This run uses the ASAP7 PDK with modified .lib files. The gates' delay, capacitance and power values were changed, so the results differ from those of the original ASAP7. The other PDK files (.lef, .gds, wire RC) are unchanged.

--- config.mk ---
export PLATFORM = asap7
export DESIGN_NAME = passive_security_alarm
export DESIGN_NICKNAME = d
export VERILOG_FILES = /design/src/rtl/passive_security_alarm_pkg.sv /design/src/rtl/passive_debounce.sv /design/src/rtl/passive_security_alarm.sv
export SDC_FILE = /design/constraint.sdc
export NUM_CORES = 1
export LEC_CHECK = 0
export BUFFER_PORTS_ARGS = -buffer_cell BUFx2_ASAP7_75t_R
export CORE_UTILIZATION = 62
export CORNER = TC
export DETAILED_ROUTE_END_ITERATION = 12
export PLACE_DENSITY = 0.85
export SYNTH_ARGS = -nofsm -noshare
export SYNTH_HDL_FRONTEND = slang
export SYNTH_SLANG_ARGS = --single-unit
export TC_NLDM_LIB_FILES = /design/modified/asap7sc7p5t_AO_RVT_TT_nldm_211120.lib /design/modified/asap7sc7p5t_INVBUF_RVT_TT_nldm_220122.lib /design/modified/asap7sc7p5t_OA_RVT_TT_nldm_211120.lib /design/modified/asap7sc7p5t_SIMPLE_RVT_TT_nldm_211120.lib /design/modified/asap7sc7p5t_SEQ_RVT_TT_nldm_220123.lib
--- constraint.sdc ---
# times in ps, capacitances in fF
create_clock -name clk -period 570 [get_ports clk]
set_input_delay 57 -clock clk [delete_from_list [all_inputs] [get_ports clk]]
set_output_delay 57 -clock clk [all_outputs]
set_load 1 [all_outputs]
--- src/rtl/passive_security_alarm_pkg.sv ---
// Shared definitions for the passive security alarm and its dashboard decoder.
// Contents:
//   ALARM_STATE_W - width of the AlarmState status code
//   alarm_state_e - FSM state encoding as seen on AlarmState
package passive_security_alarm_pkg;

    localparam int ALARM_STATE_W = 2;

    typedef enum logic [ALARM_STATE_W-1:0] {
        ST_IDLE     = 2'b00,
        ST_ARMING   = 2'b01,
        ST_ALERT    = 2'b10,
        ST_SILENCED = 2'b11
    } alarm_state_e;

endpackage

--- src/rtl/passive_debounce.sv ---
// Single-bit debounce filter. The filtered output follows raw only after raw
// has differed from it for CYCLES consecutive rising edges; any shorter
// excursion is discarded.
// Ports:
//   clk      - system clock
//   reset    - synchronous active-high reset (filtered and counter to 0)
//   raw      - unfiltered sensor level
//   filtered - debounced level
module passive_debounce #(
    parameter int CYCLES = 4
) (
    input  logic clk,
    input  logic reset,
    input  logic raw,
    output logic filtered
);

    localparam int CNT_W = $clog2(CYCLES) + 1;

    logic             filt_q, filt_d;
    logic [CNT_W-1:0] cnt_q, cnt_d;

    always_comb begin
        filt_d = filt_q;
        cnt_d  = '0;
        if (raw != filt_q) begin
            // The edge on which the counter already shows CYCLES-1 is the
            // CYCLES-th consecutive mismatch, so the change is accepted here.
            if (cnt_q == CNT_W'(CYCLES - 1)) begin
                filt_d = raw;
            end else begin
                cnt_d = cnt_q + 1'b1;
            end
        end
    end

    always_ff @(posedge clk) begin
        if (reset) begin
            filt_q <= 1'b0;
            cnt_q  <= '0;
        end else begin
            filt_q <= filt_d;
            cnt_q  <= cnt_d;
        end
    end

    assign filtered = filt_q;

endmodule

--- src/rtl/passive_security_alarm.sv ---
// Passive car security block: warns when the lights are on, a door is open
// and the ignition is off. Every sensor is debounced, the condition must hold
// for WARN_DELAY cycles before the chime sounds, and the driver may silence it.
// Ports:
//   clk, reset        - system clock, synchronous active-high reset
//   CarLightsOnSign   - raw lights-on sensor
//   OpenDoorSign      - raw door-open sensors, one bit per door
//   IgnitionSignalOn  - raw ignition sensor
//   AckButton         - silence request (level, not debounced)
//   PassiveSignal     - filtered alarm condition, registered
//   ChimeOut          - chime drive, square wave while in ALERT
//   DoorOpenMask      - debounced door states
//   AlarmState        - FSM state code (also the debug view of the FSM)
module passive_security_alarm
    import passive_security_alarm_pkg::*;
#(
    parameter int NUM_DOORS         = 4,
    parameter int DEBOUNCE_CYCLES   = 4,
    parameter int WARN_DELAY        = 8,
    parameter int CHIME_HALF_PERIOD = 4
) (
    input  logic                     clk,
    input  logic                     reset,
    input  logic                     CarLightsOnSign,
    input  logic [NUM_DOORS-1:0]     OpenDoorSign,
    input  logic                     IgnitionSignalOn,
    input  logic                     AckButton,
    output logic                     PassiveSignal,
    output logic                     ChimeOut,
    output logic [NUM_DOORS-1:0]     DoorOpenMask,
    output logic [ALARM_STATE_W-1:0] AlarmState
);

    localparam int DLY_W   = $clog2(WARN_DELAY) + 1;
    localparam int CHIME_W = $clog2(CHIME_HALF_PERIOD) + 1;
    localparam int NUM_IN  = NUM_DOORS + 2;

    // Sensor vector layout: bit 0 lights, bit 1 ignition, bits above doors.
    logic [NUM_IN-1:0] raw_vec;
    logic [NUM_IN-1:0] filt_vec;

    assign raw_vec = {OpenDoorSign, IgnitionSignalOn, CarLightsOnSign};

    for (genvar i = 0; i < NUM_IN; i++) begin : gen_deb
        passive_debounce #(
            .CYCLES (DEBOUNCE_CYCLES)
        ) u_deb (
            .clk      (clk),
            .reset    (reset),
            .raw      (raw_vec[i]),
            .filtered (filt_vec[i])
        );
    end

    logic                 lights_f;
    logic                 ign_f;
    logic [NUM_DOORS-1:0] door_f;
    logic                 cond;

    assign lights_f = filt_vec[0];
    assign ign_f    = filt_vec[1];
    assign door_f   = filt_vec[NUM_IN-1:2];
    assign cond     = lights_f & (|door_f) & ~ign_f;

    alarm_state_e       state_q, state_d;
    logic [DLY_W-1:0]   dly_q, dly_d;
    logic [CHIME_W-1:0] chime_cnt_q, chime_cnt_d;
    logic               passive_q, passive_d;

    always_comb begin
        state_d     = state_q;
        dly_d       = dly_q;
        // Chime phase only advances while staying in ALERT; any other path
        // leaves it cleared so the next ALERT entry starts high.
        chime_cnt_d = '0;
        passive_d   = cond;
        case (state_q)
            ST_IDLE: begin
                if (cond) begin
                    state_d = ST_ARMING;
                    dly_d   = '0;
                end
            end
            ST_ARMING: begin
                if (!cond) begin
                    state_d = ST_IDLE;
                    dly_d   = '0;
                end else if (dly_q == DLY_W'(WARN_DELAY - 1)) begin
                    state_d = ST_ALERT;
                    dly_d   = '0;
                end else begin
                    dly_d = dly_q + 1'b1;
                end
            end
            ST_ALERT: begin
                // Loss of the condition takes priority over a silence request.
                if (!cond) begin
                    state_d = ST_IDLE;
                end else if (AckButton) begin
                    state_d = ST_SILENCED;
                end else if (chime_cnt_q != CHIME_W'(2 * CHIME_HALF_PERIOD - 1)) begin
                    chime_cnt_d = chime_cnt_q + 1'b1;
                end
            end
            ST_SILENCED: begin
                // Only a fall of cond re-arms; extra doors opening do not.
                if (!cond) begin
                    state_d = ST_IDLE;
                end
            end
            default: begin
                state_d = ST_IDLE;
            end
        endcase
    end

    always_ff @(posedge clk) begin
        if (reset) begin
            state_q     <= ST_IDLE;
            dly_q       <= '0;
            chime_cnt_q <= '0;
            passive_q   <= 1'b0;
        end else begin
            state_q     <= state_d;
            dly_q       <= dly_d;
            chime_cnt_q <= chime_cnt_d;
            passive_q   <= passive_d;
        end
    end

    // First half of each chime period is high.
    assign ChimeOut      = (state_q == ST_ALERT) &&
                           (chime_cnt_q < CHIME_W'(CHIME_HALF_PERIOD));
    assign PassiveSignal = passive_q;
    assign DoorOpenMask  = door_f;
    assign AlarmState    = state_q;

endmodule
--- asap7_excerpts/config.mk ---
# Excerpt of asap7/config.mk
# The design's config.mk overrides what is set with ?=.
export DONT_USE_CELLS          = *x1p*_ASAP7* *xp*_ASAP7*
export DONT_USE_CELLS          += SDF* ICG*
export MIN_ROUTING_LAYER       ?= M2
export MIN_CLK_ROUTING_LAYER   ?= M4
export MAX_ROUTING_LAYER       ?= M7
--- asap7_excerpts/tech.lef ---
# Excerpt of asap7/lef/asap7_tech_1x_201209.lef
LAYER M2
  TYPE ROUTING ;
  DIRECTION HORIZONTAL ;
  WIDTH 0.018 ;
  PITCH 0.045 0.036 ;
END M2
LAYER M3
  TYPE ROUTING ;
  DIRECTION VERTICAL ;
  PITCH 0.036 ;
  WIDTH 0.018 ;
END M3
LAYER M4
  TYPE ROUTING ;
  DIRECTION HORIZONTAL ;
  PITCH 0.048 ;
  WIDTH 0.024 ;
END M4
LAYER M5
  TYPE ROUTING ;
  DIRECTION VERTICAL ;
  PITCH 0.048 ;
  WIDTH 0.024 ;
END M5
LAYER M6
  TYPE ROUTING ;
  DIRECTION HORIZONTAL ;
  PITCH 0.064 ;
  WIDTH 0.032 ;
END M6
LAYER M7
  TYPE ROUTING ;
  DIRECTION VERTICAL ;
  PITCH 0.064 ;
  WIDTH 0.032 ;
  TYPE ROUTING ;
  DIRECTION VERTICAL ;
END M7
# Excerpt of asap7/lef/asap7sc7p5t_28_R_1x_220121a.lef
SITE asap7sc7p5t
  CLASS CORE ;
  SIZE 0.054 BY 0.270 ;
END asap7sc7p5t
--- asap7_excerpts/setRC.tcl ---
# Excerpt of asap7/setRC.tcl
# kohm/um and fF/um, for estimates until the routed wires are extracted.
set_layer_rc -layer M2 -resistance 4.62311E-02 -capacitance 1.84542E-01
set_layer_rc -layer M3 -resistance 3.63251E-02 -capacitance 1.53955E-01
set_layer_rc -layer M4 -resistance 2.03083E-02 -capacitance 1.89434E-01
set_layer_rc -layer M5 -resistance 1.93005E-02 -capacitance 1.71593E-01
set_layer_rc -layer M6 -resistance 1.18619E-02 -capacitance 1.76146E-01
set_layer_rc -layer M7 -resistance 1.25311E-02 -capacitance 1.47030E-01
set_wire_rc -signal -resistance 3.23151E-02 -capacitance 1.73323E-01
set_wire_rc -clock -resistance 5.13971E-02 -capacitance 1.44549E-01
--- asap7_excerpts/modified/cells.lib ---
/* Modified .lib (not the original ASAP7 values) */
/* An excerpt, not the whole library; the values are the modified ones that the flow read. It holds,
   for a selection of cell families, the type with the most instances after synthesis of the first
   run. It also covers part of the worst setup path after synthesis of the first run. Delay tables
   are given for some arcs of that path, cut to the rows and columns near its slews and loads. Where
   several tables fit an arc's edges, the slowest sets its delay; tables that set no delay on this
   path are left out. Further tables are examples, with their first few index points only. Units and
   nominal conditions, the same in each file, are given once. Other cells, attributes and tables are
   omitted. */
/* /design/modified/asap7sc7p5t_AO_RVT_TT_nldm_211120.lib (modified) */
library (asap7sc7p5t_AO_RVT_TT_nldm_211120) {
  delay_model : table_lookup;
  capacitive_load_unit (1,ff);
  leakage_power_unit : "1pW";
  time_unit : "1ps";
  voltage_unit : "1V";
  nom_voltage : 0.7;
  lu_table_template (delay_template_7x7_x1) {
    variable_1 : input_net_transition;
    variable_2 : total_output_net_capacitance;
  }
  cell (AO32x1_ASAP7_75t_R) {
    area : 0.11664;
    leakage_power () {
      value : 48.7687;
    }
    pin (Y) {
      direction : output;
      function : "(A1 * A2 * A3) + (B1 * B2)";
      max_capacitance : 46.08;
      timing () {
        related_pin : "A1";
        timing_sense : positive_unate;
        timing_type : combinational;
        cell_rise (delay_template_7x7_x1) {
          index_1 ("5, 10, 20");
          index_2 ("0.72, 1.44");
          values ( \
            "25.2539, 29.4424", \
            "26.7298, 30.9795", \
            "30.2312, 34.4696" \
          );
        }
      }
    }
    pin (A1) {
      direction : input;
      capacitance : 0.477279;
    }
    pin (A2) {
      direction : input;
      capacitance : 0.396028;
    }
    pin (A3) {
      direction : input;
      capacitance : 0.442061;
    }
    pin (B1) {
      direction : input;
      capacitance : 0.420898;
    }
    pin (B2) {
      direction : input;
      capacitance : 0.381076;
    }
  }
}
/* /design/modified/asap7sc7p5t_INVBUF_RVT_TT_nldm_220122.lib (modified) */
library (asap7sc7p5t_INVBUF_RVT_TT_nldm_211120) {
  lu_table_template (delay_template_7x7_x1) {
    variable_1 : input_net_transition;
    variable_2 : total_output_net_capacitance;
  }
  cell (BUFx2_ASAP7_75t_R) {
    area : 0.0729;
    leakage_power () {
      value : 96.8625;
    }
    pin (Y) {
      direction : output;
      function : "A";
      max_capacitance : 92.16;
      timing () {
        related_pin : "A";
        timing_sense : positive_unate;
        timing_type : combinational;
        cell_rise (delay_template_7x7_x1) {
          index_1 ("5, 10, 20");
          index_2 ("1.44, 2.88");
          values ( \
            "15.768, 18.8551", \
            "17.4231, 20.4454", \
            "20.4311, 23.4738" \
          );
        }
      }
    }
    pin (A) {
      direction : input;
      capacitance : 0.438109;
    }
  }
  cell (INVx1_ASAP7_75t_R) {
    area : 0.04374;
    leakage_power () {
      value : 38.8807;
    }
    pin (Y) {
      direction : output;
      function : "!A";
      max_capacitance : 46.08;
      timing () {
        related_pin : "A";
        timing_sense : negative_unate;
        timing_type : combinational;
        cell_rise (delay_template_7x7_x1) {
          index_1 ("5, 10, 20");
          index_2 ("0.72, 1.44, 2.88");
          values ( \
            "9.11744, 12.9905, 20.5597", \
            "11.4832, 15.333, 22.853", \
            "15.303, 20.1546, 27.9373" \
          );
        }
      }
    }
    pin (A) {
      direction : input;
      capacitance : 0.502142;
    }
  }
}
/* /design/modified/asap7sc7p5t_OA_RVT_TT_nldm_211120.lib (modified) */
library (asap7sc7p5t_OA_RVT_TT_nldm_211120) {
  lu_table_template (delay_template_7x7_x1) {
    variable_1 : input_net_transition;
    variable_2 : total_output_net_capacitance;
  }
  cell (OA211x2_ASAP7_75t_R) {
    area : 0.11664;
    leakage_power () {
      value : 87.1453;
    }
    pin (Y) {
      direction : output;
      function : "(A1 * B * C) + (A2 * B * C)";
      max_capacitance : 92.16;
      timing () {
        related_pin : "B";
        timing_sense : positive_unate;
        timing_type : combinational;
        when : "(A1 * A2 * C)";
        cell_fall (delay_template_7x7_x1) {
          index_1 ("10, 20, 40, 80");
          index_2 ("1.44, 2.88, 5.76");
          values ( \
            "53.043, 58.8645, 68.0664", \
            "57.7956, 63.589, 72.8532", \
            "68.728, 74.4448, 83.7824", \
            "88.7869, 94.6623, 103.961" \
          );
        }
      }
    }
    pin (A1) {
      direction : input;
      capacitance : 0.507616;
    }
    pin (A2) {
      direction : input;
      capacitance : 0.537584;
    }
    pin (B) {
      direction : input;
      capacitance : 0.409564;
    }
    pin (C) {
      direction : input;
      capacitance : 0.420632;
    }
  }
}
/* /design/modified/asap7sc7p5t_SIMPLE_RVT_TT_nldm_211120.lib (modified) */
library (asap7sc7p5t_SIMPLE_RVT_TT_nldm_211120) {
  lu_table_template (delay_template_7x7_x1) {
    variable_1 : input_net_transition;
    variable_2 : total_output_net_capacitance;
  }
  power_lut_template (power_template_7x7_x1) {
    variable_1 : input_transition_time;
    variable_2 : total_output_net_capacitance;
  }
  cell (AND3x1_ASAP7_75t_R) {
    area : 0.08748;
    leakage_power () {
      value : 50.38;
    }
    pin (Y) {
      direction : output;
      function : "(A * B * C)";
      max_capacitance : 46.08;
      internal_power () {
        related_pin : "C";
        rise_power (power_template_7x7_x1) {
          index_1 ("5, 10, 20");
          index_2 ("0.72, 1.44");
          values ( \
            "0.158647, 0.165568", \
            "0.15343, 0.160033", \
            "0.145739, 0.15173" \
          );
        }
      }
    }
    pin (A) {
      direction : input;
      capacitance : 0.483599;
    }
    pin (B) {
      direction : input;
      capacitance : 0.453472;
    }
    pin (C) {
      direction : input;
      capacitance : 0.452878;
    }
  }
  cell (AND4x2_ASAP7_75t_R) {
    area : 0.11664;
    pin (Y) {
      direction : output;
      function : "(A * B * C * D)";
      max_capacitance : 92.16;
      timing () {
        related_pin : "D";
        timing_sense : positive_unate;
        timing_type : combinational;
        cell_fall (delay_template_7x7_x1) {
          index_1 ("40, 80");
          index_2 ("2.88, 5.76, 11.52");
          values ( \
            "36.6509, 42.4669, 52.8966", \
            "46.9168, 52.8531, 63.5758" \
          );
        }
      }
    }
    pin (A) {
      direction : input;
      capacitance : 0.487164;
    }
    pin (B) {
      direction : input;
      capacitance : 0.451947;
    }
    pin (C) {
      direction : input;
      capacitance : 0.44992;
    }
    pin (D) {
      direction : input;
      capacitance : 0.463969;
    }
  }
  cell (NAND2x1_ASAP7_75t_R) {
    area : 0.08748;
    leakage_power () {
      value : 68.4266;
    }
    pin (Y) {
      direction : output;
      function : "(!A) + (!B)";
      max_capacitance : 46.08;
      timing () {
        related_pin : "A";
        timing_sense : negative_unate;
        timing_type : combinational;
        cell_rise (delay_template_7x7_x1) {
          index_1 ("5, 10, 20");
          index_2 ("0.72, 1.44");
          values ( \
            "17.5373, 22.5468", \
            "20.4363, 25.6103", \
            "26.6187, 31.6951" \
          );
        }
      }
    }
    pin (A) {
      direction : input;
      capacitance : 0.990183;
    }
    pin (B) {
      direction : input;
      capacitance : 0.990331;
    }
  }
  cell (NOR3x1_ASAP7_75t_R) {
    area : 0.16038;
    leakage_power () {
      value : 44.0324;
    }
    pin (Y) {
      direction : output;
      function : "(!A * !B * !C)";
      max_capacitance : 46.08;
      timing () {
        related_pin : "C";
        timing_sense : negative_unate;
        timing_type : combinational;
        cell_rise (delay_template_7x7_x1) {
          index_1 ("10, 20, 40");
          index_2 ("0.72, 1.44");
          values ( \
            "13.7575, 16.7267", \
            "16.1124, 19.1844", \
            "19.2199, 22.6947" \
          );
        }
      }
    }
    pin (A) {
      direction : input;
      capacitance : 1.13162;
    }
    pin (B) {
      direction : input;
      capacitance : 1.09926;
    }
    pin (C) {
      direction : input;
      capacitance : 1.06227;
    }
  }
  cell (OR3x1_ASAP7_75t_R) {
    area : 0.08748;
    leakage_power () {
      value : 46.4297;
    }
    pin (Y) {
      direction : output;
      function : "(A) + (B) + (C)";
      max_capacitance : 46.08;
    }
    pin (A) {
      direction : input;
      capacitance : 0.668405;
    }
    pin (B) {
      direction : input;
      capacitance : 0.62496;
    }
    pin (C) {
      direction : input;
      capacitance : 0.625283;
    }
  }
  cell (OR5x1_ASAP7_75t_R) {
    area : 0.11664;
    pin (Y) {
      direction : output;
      function : "(A) + (B) + (C) + (D) + (E)";
      max_capacitance : 46.08;
      timing () {
        related_pin : "D";
        timing_sense : positive_unate;
        timing_type : combinational;
        cell_fall (delay_template_7x7_x1) {
          index_1 ("10, 20, 40");
          index_2 ("0.72, 1.44");
          values ( \
            "66.9058, 73.5396", \
            "69.8563, 76.464", \
            "75.0383, 81.6652" \
          );
        }
      }
    }
    pin (A) {
      direction : input;
      capacitance : 0.583827;
    }
    pin (B) {
      direction : input;
      capacitance : 0.530724;
    }
    pin (C) {
      direction : input;
      capacitance : 0.528847;
    }
    pin (D) {
      direction : input;
      capacitance : 0.529559;
    }
    pin (E) {
      direction : input;
      capacitance : 0.571717;
    }
  }
  cell (XOR2x2_ASAP7_75t_R) {
    area : 0.16038;
    leakage_power () {
      value : 148.363;
    }
    pin (Y) {
      direction : output;
      function : "(A * !B) + (!A * B)";
      max_capacitance : 92.16;
      timing () {
        related_pin : "A";
        timing_sense : positive_unate;
        timing_type : combinational;
        when : "!B";
        cell_rise (delay_template_7x7_x1) {
          index_1 ("5, 10, 20");
          index_2 ("1.44, 2.88");
          values ( \
            "30.9084, 36.1503", \
            "32.527, 37.7654", \
            "35.5282, 40.7422" \
          );
        }
      }
      internal_power () {
        related_pin : "B";
        when : "!A";
        rise_power (power_template_7x7_x1) {
          index_1 ("5, 10");
          index_2 ("1.44, 2.88, 5.76");
          values ( \
            "0.312933, 0.32272, 0.33523", \
            "0.308504, 0.318831, 0.331516" \
          );
        }
      }
    }
    pin (A) {
      direction : input;
      capacitance : 0.95767;
    }
    pin (B) {
      direction : input;
      capacitance : 1.01091;
    }
  }
}
/* /design/modified/asap7sc7p5t_SEQ_RVT_TT_nldm_220123.lib (modified) */
library (asap7sc7p5t_SEQ_RVT_TT_nldm_220123) {
  lu_table_template (delay_template_7x7) {
    variable_1 : input_net_transition;
    variable_2 : total_output_net_capacitance;
  }
  power_lut_template (passive_power_template_7x1) {
    variable_1 : input_transition_time;
  }
  cell (DFFHQNx1_ASAP7_75t_R) {
    area : 0.2916;
    leakage_power () {
      value : 94.1922;
    }
    pin (QN) {
      direction : output;
      function : "IQN";
      max_capacitance : 46.08;
      timing () {
        related_pin : "CLK";
        timing_sense : non_unate;
        timing_type : rising_edge;
        cell_fall (delay_template_7x7) {
          index_1 ("5, 10");
          index_2 ("1.44, 2.88, 5.76");
          values ( \
            "65.3115, 76.0389, 92.0688", \
            "67.5528, 78.2812, 94.3116" \
          );
        }
      }
    }
    pin (CLK) {
      direction : input;
      capacitance : 0.479483;
      internal_power () {
        when : "(!D * !QN)";
        fall_power (passive_power_template_7x1) {
          index_1 ("5, 10");
          values ( \
            "0.52793, 0.524773" \
          );
        }
      }
    }
    pin (D) {
      direction : input;
      capacitance : 0.56441;
    }
    ff (IQN,IQNN) {
      clocked_on : "CLK";
      next_state : "!D";
    }
  }
}
The following results are with the modified .lib, not the original.
---- Word-level counts from Yosys, hierarchy flattened ----
Index checks and enable logic that the tools add are counted.
Widths: inputs -> output; s select.
word-level totals
  register bits ........................... 34
  bits of input ports ..................... 9
  word-level logic and storage cells ...... 88
operators by class
  add/sub/neg operators ................... 8
  order comparisons ....................... 1
  eq/ne operators ......................... 21
  multiplexer cells ....................... 11
  bitwise gates (word level) .............. 12
  reductions and logical operators ........ 19
operators with widths
  operator             count
  $add 3x1->3 const B  7
  $eq 3x2->1 const B   6
  $reduce_or 3->1      6
  $reduce_and 2->1     7
  $mux 2               6
  $mux 4               3
  $not 1->1            10
  $ne 3x3->1 const B   3
  $pmux 2 s4           1
  $pmux 4 s2           1
  $ne 1x1->1           6
  $reduce_or 5->1      1
  $add 4x1->4 const B  1
  $eq 2x2->1 const B   2
  $eq 4x3->1 const B   1
  $ne 2x2->1 const B   2
  $reduce_and 4->1     1
  $reduce_or 4->1      1
  $lt 3x3->1 const B   1
  $and 1x1->1          2
  $eq 2x1->1 const B   1
  $logic_not 2->1      1
  $reduce_bool 2->1    1
  $logic_and 1x1->1    1

---- Depth between registers and ports, before layout ----
Gate-level depths: netlist of the first run.
  depth in word-level cells ............... 5
  gate-level depth with buffers ........... 5
  mapped depth without buffers ............ 4

---- Modules after synthesis ----
A second synthesis of the first run with hierarchy kept.
second synthesis, totals
  cell total of the unflattened synthesis .. 158
  area, all modules ....................... 21.826 µm²
by module, submodules not included
  module                  instances  cells an instance  area an instance (µm²)
  passive_debounce        6          17                 2.435
  passive_security_alarm  1          56                 7.217

---- Least setup slack after synthesis of the first run ----
No wires, ideal clock.
  path kind ............................... reg2reg
  start point ............................. reg gen_deb[5].u_deb.filt_q
  end point ............................... reg dly_q[3]
  data arrival time ....................... 256.3 ps
  slack ................................... 285.8 ps
  cell stages (with the launch flop) ...... 5
  period minus slack after synthesis ...... 284.2 ps
  cells stage by stage .................... DFFHQNx1 -> AND4x2 -> OR5x1 -> OA211x2 -> NOR3x1
on the way
  cells in the longest elaborated chain, start to end .. 5
ends and longest elaborated chain
  element                                         line                           text
  from (decl)                                     passive_debounce.sv:20         logic filt_q, filt_d;
  from (signal assigned)                          passive_debounce.sv:42         filt_q <= filt_d;
  $reduce_or 4->1 *                               passive_security_alarm.sv:63   assign cond = lights_f & (|door_f) & ~ign_f;
  $and 1x1->1 * (2 in series)                     passive_security_alarm.sv:63
  $mux 4 or $ne 2x2->1 (tied branches)            n/a
  $pmux 4 s2 or $reduce_and 2->1 (tied branches)  n/a
  to (signal assigned)                            passive_security_alarm.sv:125  dly_q <= dly_d;
  to (decl)                                       passive_security_alarm.sv:66   logic [DLY_W-1:0] dly_q, dly_d;
Every way passes the cells marked *; elsewhere a longest branch is shown, timed or not.
A chain may end at the register's enable or synchronous reset.

---- Worst setup path after layout of the first run ----
Same ends and word-level chain as after synthesis.

---- Cells and area after synthesis of the first run, for the excerpt's cell types ----
instances and area
  library cell      count  total area (µm²)
  DFFHQNx1          34     9.914
  AND3x1            17     1.487
  INVx1             16     0.700
  OR3x1             11     0.962
  BUFx2             9      0.656
  OA211x2           8      0.933
  XOR2x2            7      1.123
  NAND2x1           6      0.525
  NOR3x1            4      0.642
  AO32x1            2      0.233
  AND4x2            1      0.117
  OR5x1             1      0.117
  other types (14)  34     3.543
  total             150    20.951

---- Worst setup path after synthesis of the first run, arc by arc ----
No wires, ideal clock.
launch
  path kind ............................... reg2reg
  clock arrival at the launching flip-flop .. 0.0 ps
arcs
  library cell  timing arc  edges         input transition (ps)  fanout  output load (fF)  cell delay (ps)
  DFFHQNx1      CLK -> QN   rise -> fall  0.0                    4       2.78              73.0
  AND4x2        D -> Y      fall -> fall  44.2                   5       3.72              39.4
  OR5x1         D -> Y      fall -> fall  18.7                   1       0.40              66.6
  OA211x2       B -> Y      fall -> fall  20.4                   2       2.16              60.9
  NOR3x1        C -> Y      fall -> rise  26.0                   1       0.56              16.4
end of the path
  data arrival time ....................... 256.3 ps
  required time ........................... 542.1 ps
  slack ................................... 285.8 ps

The following results are with the modified .lib, not the original.
==> flow_summary.toml, run 1 <==
[timing]
slew_violations = 0
tns_ps = 0
fin_crit_ps = 289
finalSetupViolCount = 0
timing.fmax_mhz = 3460
fin_crit_sh_pct = 50.7
tightest_slew_ps = 197
fin_skew_ps = 3.05
hold_violations = 0
slew_headroom_pct = 38.5
rsz0062_at_grt = "no"

[synthesis]
syn-instance-count = 150
yosys.area_share.simple_pct = 26.4
synth_comb_area_leader = "simple AND/OR/NAND/NOR gates"
yosysSeqAreaShare_pct = 47.3
synth_cell_types = 26
synth_flop_cell = "DFFHQNx1"
yosys.area_share.adder_pct = 0
syn_area_per_cell_um2 = 0.140
synth_compound_area_share_pct = 8.00
syn_area_um2 = 21.0
synth-seq-cells = 34
synth_xor_area_share_pct = 9.95
ys_async_sr_fraction_pct = 0
yosysWarnings = 1
syn_nets = 159

[cts]
cts.repair.resized = 0
numCtsBuffers = 5
insertion_delay_ps = 44
postCtsSetupBuffers = 0
cts-htree-levels = 2
cts_tree = "built"
cts.path.max_buffers = 2
root_buffer = "BUFx2"
ctsHoldBuffers = 0
cts_sinks = 34
cts.reportedPaths.clkPinSlew_ps = 26

[pwr]
power.leakage_nw = 10.2
peakVddDrop_v = 0.00332
power_uw = 114
p_per_area_mw_per_mm2 = 4980

[global_routing]
grt_overflow = 0
track_usage_pct = 6.20
grt_pass1_wl_um = 473
grt_max_degree = 28
first_global_vias = 1225

[floorplan]
start_util_pct = 64.0
die_h_um = 7.81
core_area_um2 = 32.8
num_io_pins = 17
die_w_um = 7.81
die_area_um2 = 61.0
rows = 21

[critical_path]
startpoint = "gen_deb[5].u_deb.filtered"
crit_arrival_ps = 317
r2r_cells = 4
cp_max_fo = 5
setup.worst_path.end_class = "flip-flop"
required_ps = 598
r2r-start = "gen_deb[5].u_deb.filtered"
worst_setup_path_start_kind = "flip-flop"
crit_type = "flip-flop to flip-flop"

[cells_and_area]
syn2layout_area_growth_pct = 9.47
antenna_cells = 0
nets = 171
utilization_pct = 70.0
layout_common_cells = "DFFHQNx1 (34), BUFx2 (21), AND3x1 (17), INVx1 (16), OR3x1 (11)"
drive_gt1_share_pct = 35.4
layout_commonest_cell = "DFFHQNx1"

[detailed_routing]
via_count = 1239
ant_nets = 0
wl_per_cell_um = 1.39
wl_um = 283
dr.pass1.iters = 4
drt_iter0_drc = 39
drc = 0
drt-vias-per-instance = 6.10

[place]
gp_congestion = 0.494
port_buffers = 16
dp_hpwl_um = 212

[min_path]
min_from = "reset"
min_path_type = "input port to flip-flop"
hold_depth = 2

[run_status]
status = "completed"

[job]
drv_cap = 0
## cell families after synthesis
kind of cell / count (synthesis)
and+or+nand+nor: 58
DFF: 34
buffers and inverters: 30
AOI/OAI and AO/OA: 15
xor gates and xnor gates: 13
## registers in the layout, summed over array words and instances, names as in the netlist
signal,count
AlarmState,2
dly_q,4
chime_cnt_q,3
PassiveSignal,1
gen_deb.u_deb.filtered,6
gen_deb.u_deb.cnt_q,18
## power by group
part           leakage [nW]  internal [mW]  total [mW]  switching, mW
logic                  6.80        0.00775      0.0109        0.00317
registers              3.07         0.0661      0.0678        0.00166
clock network         0.281         0.0146      0.0355         0.0209
## synthesized netlist by cell type (all sizes together) (2+ instances only)
cell / count / area, um^2
AND2: 3 / 0.262
AND3: 17 / 1.49
AND4: 6 / 0.627
AO21: 2 / 0.175
AO32: 2 / 0.233
BUF: 11 / 0.831
DFFHQN: 34 / 9.91
INV: 19 / 0.904
NAND2: 6 / 0.525
NOR2: 3 / 0.262
NOR3: 4 / 0.642
OA211: 8 / 0.933
OR2: 5 / 0.437
OR3: 11 / 0.962
OR4: 2 / 0.219
XNOR2: 6 / 0.962
XOR2: 7 / 1.12
## per-stage QoR
step / instance area [um^2] / hold slack (ps) / setup WS (ps) / instances
final: 22.9 / 24.3 / 281 / 203
after global placement: 22.5 / 65.4 / 282 / 197
after CTS: 22.9 / 23.4 / 280 / 203
after floorplan: 21.0 / 63.2 / 286 / 150
after global routing: 22.9 / 21.0 / 274 / 203
after detailed placement: 22.5 / 66.1 / 279 / 197
## routing by layer
layer	GRT usage (%)	up-vias	routed length, um
M2	12.1	650	106
M5	2.52	0	12
M7	0	-	0
M4	3.40	17	22
M6	0	0	0
M3	12.5	53	141
M1	-	519	-
## critical path: stages (launching register included)
cell and delay [ps]:
DFFHQNx1 85, AND4x2 41, OR5x1 68, OA211x2 62
NOR3x1 17
## path summary, 6_finish.rpt
| check | to | slack [ps] |
|---|---|---|
| max | dly_q[3] | 281 |
| min | dly_q[2] | 24 |
| max reg2reg | dly_q[3] | 281 |
| min reg2reg | dly_q[3] | 66 |
## layout make-up
class / instances / area [um^2]
inverters: 19 / 0.904
clock inverters: 1 / 0.0583
flip-flops and latches: 34 / 9.91
well taps: 42 / 1.22
clock buffers: 5 / 0.365
fillers: 165 / 9.83
repair buffers: 16 / 1.17
multi-input cells: 86 / 9.30
No activity file was read; power rests on OpenSTA's default activity.
==> run 2, diff against run 1 <==
--- a/config.mk
+++ b/config.mk
@@ -6,10 +6,10 @@
 export NUM_CORES = 1
 export LEC_CHECK = 0
 export BUFFER_PORTS_ARGS = -buffer_cell BUFx2_ASAP7_75t_R
-export CORE_UTILIZATION = 62
+export CORE_UTILIZATION = 57
 export CORNER = TC
 export DETAILED_ROUTE_END_ITERATION = 12
-export PLACE_DENSITY = 0.85
+export PLACE_DENSITY = 0.79
 export SYNTH_ARGS = -nofsm -noshare
 export SYNTH_HDL_FRONTEND = slang
 export SYNTH_SLANG_ARGS = --single-unit
==> constraint.sdc (replaced) <==
# times in ps, capacitances in fF
create_clock -name clk -period 270 [get_ports clk]
set_input_delay 27 -clock clk [delete_from_list [all_inputs] [get_ports clk]]
set_output_delay 27 -clock clk [all_outputs]
set_load 1 [all_outputs]
The following results are with the modified .lib, not the original.
==> run 2 against run 1 <==
Against the previous run: combinational power grew 140%; global-route usage is 0.14 points higher; register-to-register slack worse by 270 ps; via count up 1.6%; wire length increased by 6.0%; final cell count grew 8.4%; utilization fell by 1.6 points; sequential cell count did not move; clock power up 110%; critical path depth did not move; critical path type unchanged.
==> flow_summary.toml, run 2 (synthesis gave the netlist of run 1 again) <==
[cells_and_area]
regMostFlops = "gen_deb.u_deb.cnt_q"
layout_common_cells = "DFFHQNx1 (34), BUFx2 (22), INVx1 (18), AND3x1 (17)"
nets = 185
syn2layout_area_growth_pct = 16.2
layout_commonest_cell = "DFFHQNx1"
drive_gt1_share_pct = 39.8
fin_area_um2 = 24.3
n_fill_cell = 190
instances_no_fill = 220
seq_area_um2 = 9.91
largest_register_ffs = 18
multi_input_area_um2 = 9.30
antenna_cells = 0

[critical_path]
cp_slowest_stage_delay_ps = 71
setup.worst_path.end_class = "flip-flop"
cp_max_fo = 3
required_ps = 298
r2r-start = "gen_deb[5].u_deb.filtered"
reg2reg_to = "dly_q[3]"
crit_type = "flip-flop to flip-flop"
cp-endpoint = "dly_q[3]"
startpoint = "gen_deb[5].u_deb.filtered"
cp_cell_sequence = "AND4x2, OR5x1, OA211x2, NOR3x1"
crit_arrival_ps = 292
r2r_cells = 4
worst_setup_path_start_kind = "flip-flop"
r2r_setup_slack_ps = 6
crit_slowest_cell = "DFFHQNx1"

[cts]
cts_sinks = 34
cts-htree-levels = 2
cts.path.max_buffers = 2
cts.reportedPaths.clkPinSlew_ps = 26
cts_tree = "built"
postCtsSetupBuffers = 0
insertion_delay_ps = 44
root_buffer = "BUFx2"
cts.repair.resized = 0
numCtsBuffers = 5

[place]
dp_slack_ps = 2.09
port_buffers = 16
dp_hpwl_um = 241
gp_congestion = 0.484
place_area_um2 = 23.8
place_inst = 212

[detailed_routing]
wl_um = 300
ant_nets = 0
via_count = 1259
dr.pass1.iters = 4
wl_m3_um = 155
wl_per_cell_um = 1.36
wl_m2_um = 115
drt-vias-per-instance = 5.72
drt_iter0_drc = 19
route.m4.wl_um = 17
drc = 0

[timing]
finalSetupViolCount = 0
slew_violations = 0
setup_slack_ps = 5.87
fin_crit_ps = 264
rsz0062_at_grt = "yes"
whs_ps = 9.78
fin_skew_ps = 3.13
timing.fmax_mhz = 3790
tightest_slew_ps = 92.1
slew_headroom_pct = 71.2
fin_crit_sh_pct = 97.8
hold_violations = 0

[pwr]
power.leakage_nw = 12.2
p_per_area_mw_per_mm2 = 9990
power_uw = 243
peakVddDrop_v = 0.00311

[global_routing]
track_usage_pct = 6.33
grt_pass1_wl_um = 517
grt_max_degree = 17
grt_overflow = 0
first_global_vias = 1275

[job]
drv_cap = 0

[floorplan]
die_area_um2 = 65.0
die_w_um = 8.06
start_util_pct = 58.8
core_area_um2 = 35.6
num_io_pins = 17
rows = 22
die_h_um = 8.06

[min_path]
min_path_type = "input port to flip-flop"
min_from = "reset"
hold_depth = 3

[run_status]
status = "completed"
-- run 2: changes by cell type in the layout (fill, tap and decap cells not counted), sizes merged --
cell  change
INV       +1
BUF      +14
-- run 2: worst min path at each step --
stage | end | slack, ps
2_1_floorplan | dly_q[2] | 44
3_3_place_gp | dly_q[2] | 48
3_5_place_dp | dly_q[2] | 49
4_1_cts | dly_q[2] | 8
5_1_grt | dly_q[2] | 8
6_report | dly_q[2] | 10
-- run 2: critical path: cells and delay by family, from the launching register on --
family,cells,cell delay [ps]
AO/OA/AOI/OAI,1,63
flip-flops,1,71
AND/OR/NAND/NOR,3,114
-- run 2: layout make-up --
cell class / instances / share of cell area [%]
Multi-Input combinational cell: 86 / 38.2
Inverter: 19 / 3.71
Sequential cell: 34 / 40.7
Clock buffer: 5 / 1.50
Timing Repair Buffer: 30 / 10.2
Tap cell: 44 / 5.27
Clock inverter: 2 / 0.359
-- run 2: per-stage QoR --
| stage | setup TNS, ps | util, % |
|---|---|---|
| 3_3_place_gp | 0 | 66.9 |
| 6_report | 0 | 68.4 |
| 4_1_cts | 0 | 68.4 |
| 2_1_floorplan | -26.9 | - |
| 5_1_grt | -5.78 | 68.4 |
| 3_5_place_dp | 0 | 66.9 |
-- run 2: power by group --
group / total (mW) / internal, mW / switching [mW]
clock: 0.0745 / 0.0313 / 0.0432
combinational: 0.0261 / 0.0186 / 0.00744
sequential: 0.143 / 0.140 / 0.00317
total: 0.243 / 0.189 / 0.0538
-- run 2: metal layers --
metal	share of wire [%]	track usage, %
M7	0	0
M6	0	0
M5	4.0	2.91
M4	5.7	3.15
M3	52	13.1
M2	38	11.9
-- run 2: what timing repair did --
action	4_1_cts	5_1_grt
hold buffers	1	0
hold endpoints to repair	2	0
setup endpoints to repair	0	2
==> run 3, diff against run 2 <==
--- a/config.mk
+++ b/config.mk
@@ -6,10 +6,10 @@
 export NUM_CORES = 1
 export LEC_CHECK = 0
 export BUFFER_PORTS_ARGS = -buffer_cell BUFx2_ASAP7_75t_R
-export CORE_UTILIZATION = 57
+export CORE_UTILIZATION = 62
 export CORNER = TC
 export DETAILED_ROUTE_END_ITERATION = 12
-export PLACE_DENSITY = 0.79
+export PLACE_DENSITY = 0.85
 export SYNTH_ARGS = -nofsm -noshare
 export SYNTH_HDL_FRONTEND = slang
 export SYNTH_SLANG_ARGS = --single-unit
==> constraint.sdc (replaced) <==
# times in ps, capacitances in fF
create_clock -name clk -period 310 [get_ports clk]
set_input_delay 31 -clock clk [delete_from_list [all_inputs] [get_ports clk]]
set_output_delay 31 -clock clk [all_outputs]
set_load 1 [all_outputs]
The following results are with the modified .lib, not the original.
==> run 3 against run 2 <==
Against the previous run: sequential share of layout area up 1.1 points; sequential cell count unchanged; setup slack gained 26 ps.
==> flow_summary.toml, run 3 (synthesis gave the netlist of run 1 again) <==
[global_routing]
grt_max_degree = 17
grt_pass1_wl_um = 510
first_global_vias = 1317
grt_overflow = 0
track_usage_pct = 6.76

[detailed_routing]
via_count = 1261
dr.pass1.iters = 2
drt_iter0_drc = 8
drt-vias-per-instance = 5.92
wl_um = 299
ant_nets = 0
drc = 0
wl_per_cell_um = 1.40

[timing]
fin_crit_ps = 278
timing.fmax_mhz = 3600
slew_headroom_pct = 63.3
finalSetupViolCount = 0
tightest_slew_ps = 117
rsz0062_at_grt = "no"
slew_violations = 0
hold_violations = 0
tns_ps = 0
fin_crit_sh_pct = 89.7
fin_skew_ps = 3.22

[floorplan]
die_h_um = 7.81
rows = 21
die_w_um = 7.81
core_area_um2 = 32.8
die_area_um2 = 61.0
num_io_pins = 17
start_util_pct = 64.0

[place]
gp_congestion = 0.485
place_area_um2 = 23.2
port_buffers = 16
dp_hpwl_um = 239

[job]
drv_cap = 0

[cts]
postCtsSetupBuffers = 0
insertion_delay_ps = 44
cts.reportedPaths.clkPinSlew_ps = 28
cts_sinks = 34
cts-htree-levels = 2
cts.path.max_buffers = 2
numCtsBuffers = 5
root_buffer = "BUFx2"
cts_tree = "built"

[critical_path]
setup.worst_path.end_class = "flip-flop"
cp_slowest_stage_delay_ps = 87
cp.depth = 4
required_ps = 339
cp_cell_sequence = "INVx2, OR5x1, OA211x2, NOR3x1"
cp_max_fo = 5
r2r_cells = 4
crit_arrival_ps = 307
reg2reg_to = "dly_q[3]"
worst_setup_path_start_kind = "flip-flop"
crit_slowest_cell = "DFFHQNx1"
cp_num_buf_inv = 1
crit_type = "flip-flop to flip-flop"
r2r_setup_slack_ps = 32
r2r-start = "gen_deb[1].u_deb.filtered"
crit_family = "flip-flops"

[min_path]
min_path_type = "input port to flip-flop"
min_from = "reset"
hold_depth = 3
holdPathEnd = "dly_q[2]"

[pwr]
peakVddDrop_v = 0.00606
power.leakage_nw = 11.3
p_per_area_mw_per_mm2 = 8930

[cells_and_area]
regMostFlops = "gen_deb.u_deb.cnt_q"
nets = 180
syn2layout_area_growth_pct = 13.3
fin_area_um2 = 23.7
layout_common_cells = "DFFHQNx1 (34), BUFx2 (22), INVx1 (18), AND3x1 (17), OR3x1 (11)"
utilization_pct = 72.5
antenna_cells = 0
largest_register_ffs = 18
layout_commonest_cell = "DFFHQNx1"
drive_gt1_share_pct = 38.0

[run_status]
status = "completed"
[run 3: cell types whose count changed in the layout (fill, tap and decap cells not counted)]
cell,change
BUFx6f,-2
BUFx3,-3
[run 3: layout make-up]
type / instances / area (um^2)
flip-flops and latches: 34 / 9.91
multi-input cells: 86 / 9.30
fillers: 164 / 9.03
repair buffers: 25 / 1.94
well taps: 42 / 1.22
inverters: 19 / 0.904
clock buffers: 5 / 0.365
clock inverters: 2 / 0.0875
[run 3: worst max path at each step]
| stage | from | end |
|---|---|---|
| 6_report | gen_deb[1].u_deb.filtered | dly_q[3] |
| 5_1_grt | gen_deb[1].u_deb.filtered | dly_q[3] |
| 4_1_cts | gen_deb[1].u_deb.filtered | dly_q[3] |
| 3_5_place_dp | gen_deb[1].u_deb.filtered | dly_q[3] |
| 3_3_place_gp | gen_deb[1].u_deb.filtered | dly_q[3] |
| 2_1_floorplan | gen_deb[5].u_deb.filtered | dly_q[3] |
[run 3: per-stage QoR]
step	power (mW)	setup WS, ps	hold slack [ps]	cells
after global routing	0.216	22.9	9.25	213
final	0.212	31.9	9.76	213
after detailed placement	0.151	27.9	51.1	205
after global placement	0.150	36.4	49.7	205
after floorplan	0.146	25.8	47.6	150
after CTS	0.212	29.9	9.15	213
[run 3: layer usage]
metal	wire, um	vias up	track usage (%)
M1	-	538	-
M2	105	660	11.6
M3	160	46	15.0
M4	19	17	3.40
M5	14	0	3.03
M6	0	0	0
M7	0	-	0
[run 3: what timing repair did]
| item | in CTS | in global routing |
|---|---|---|
| resized for setup | 0 | 0 |
| hold endpoints to repair | 2 | 0 |
| hold buffers | 1 | 0 |
[run 3: worst min-delay path, stage by stage]
cell and delay (ps):
BUFx2 12, BUFx2 20, NOR3x1 12
[run 3: where the power goes]
part / internal (mW) / switching [mW] / total [mW]
clock network: 0.0272 / 0.0388 / 0.0660
logic: 0.0153 / 0.00626 / 0.0215
registers: 0.122 / 0.00275 / 0.124
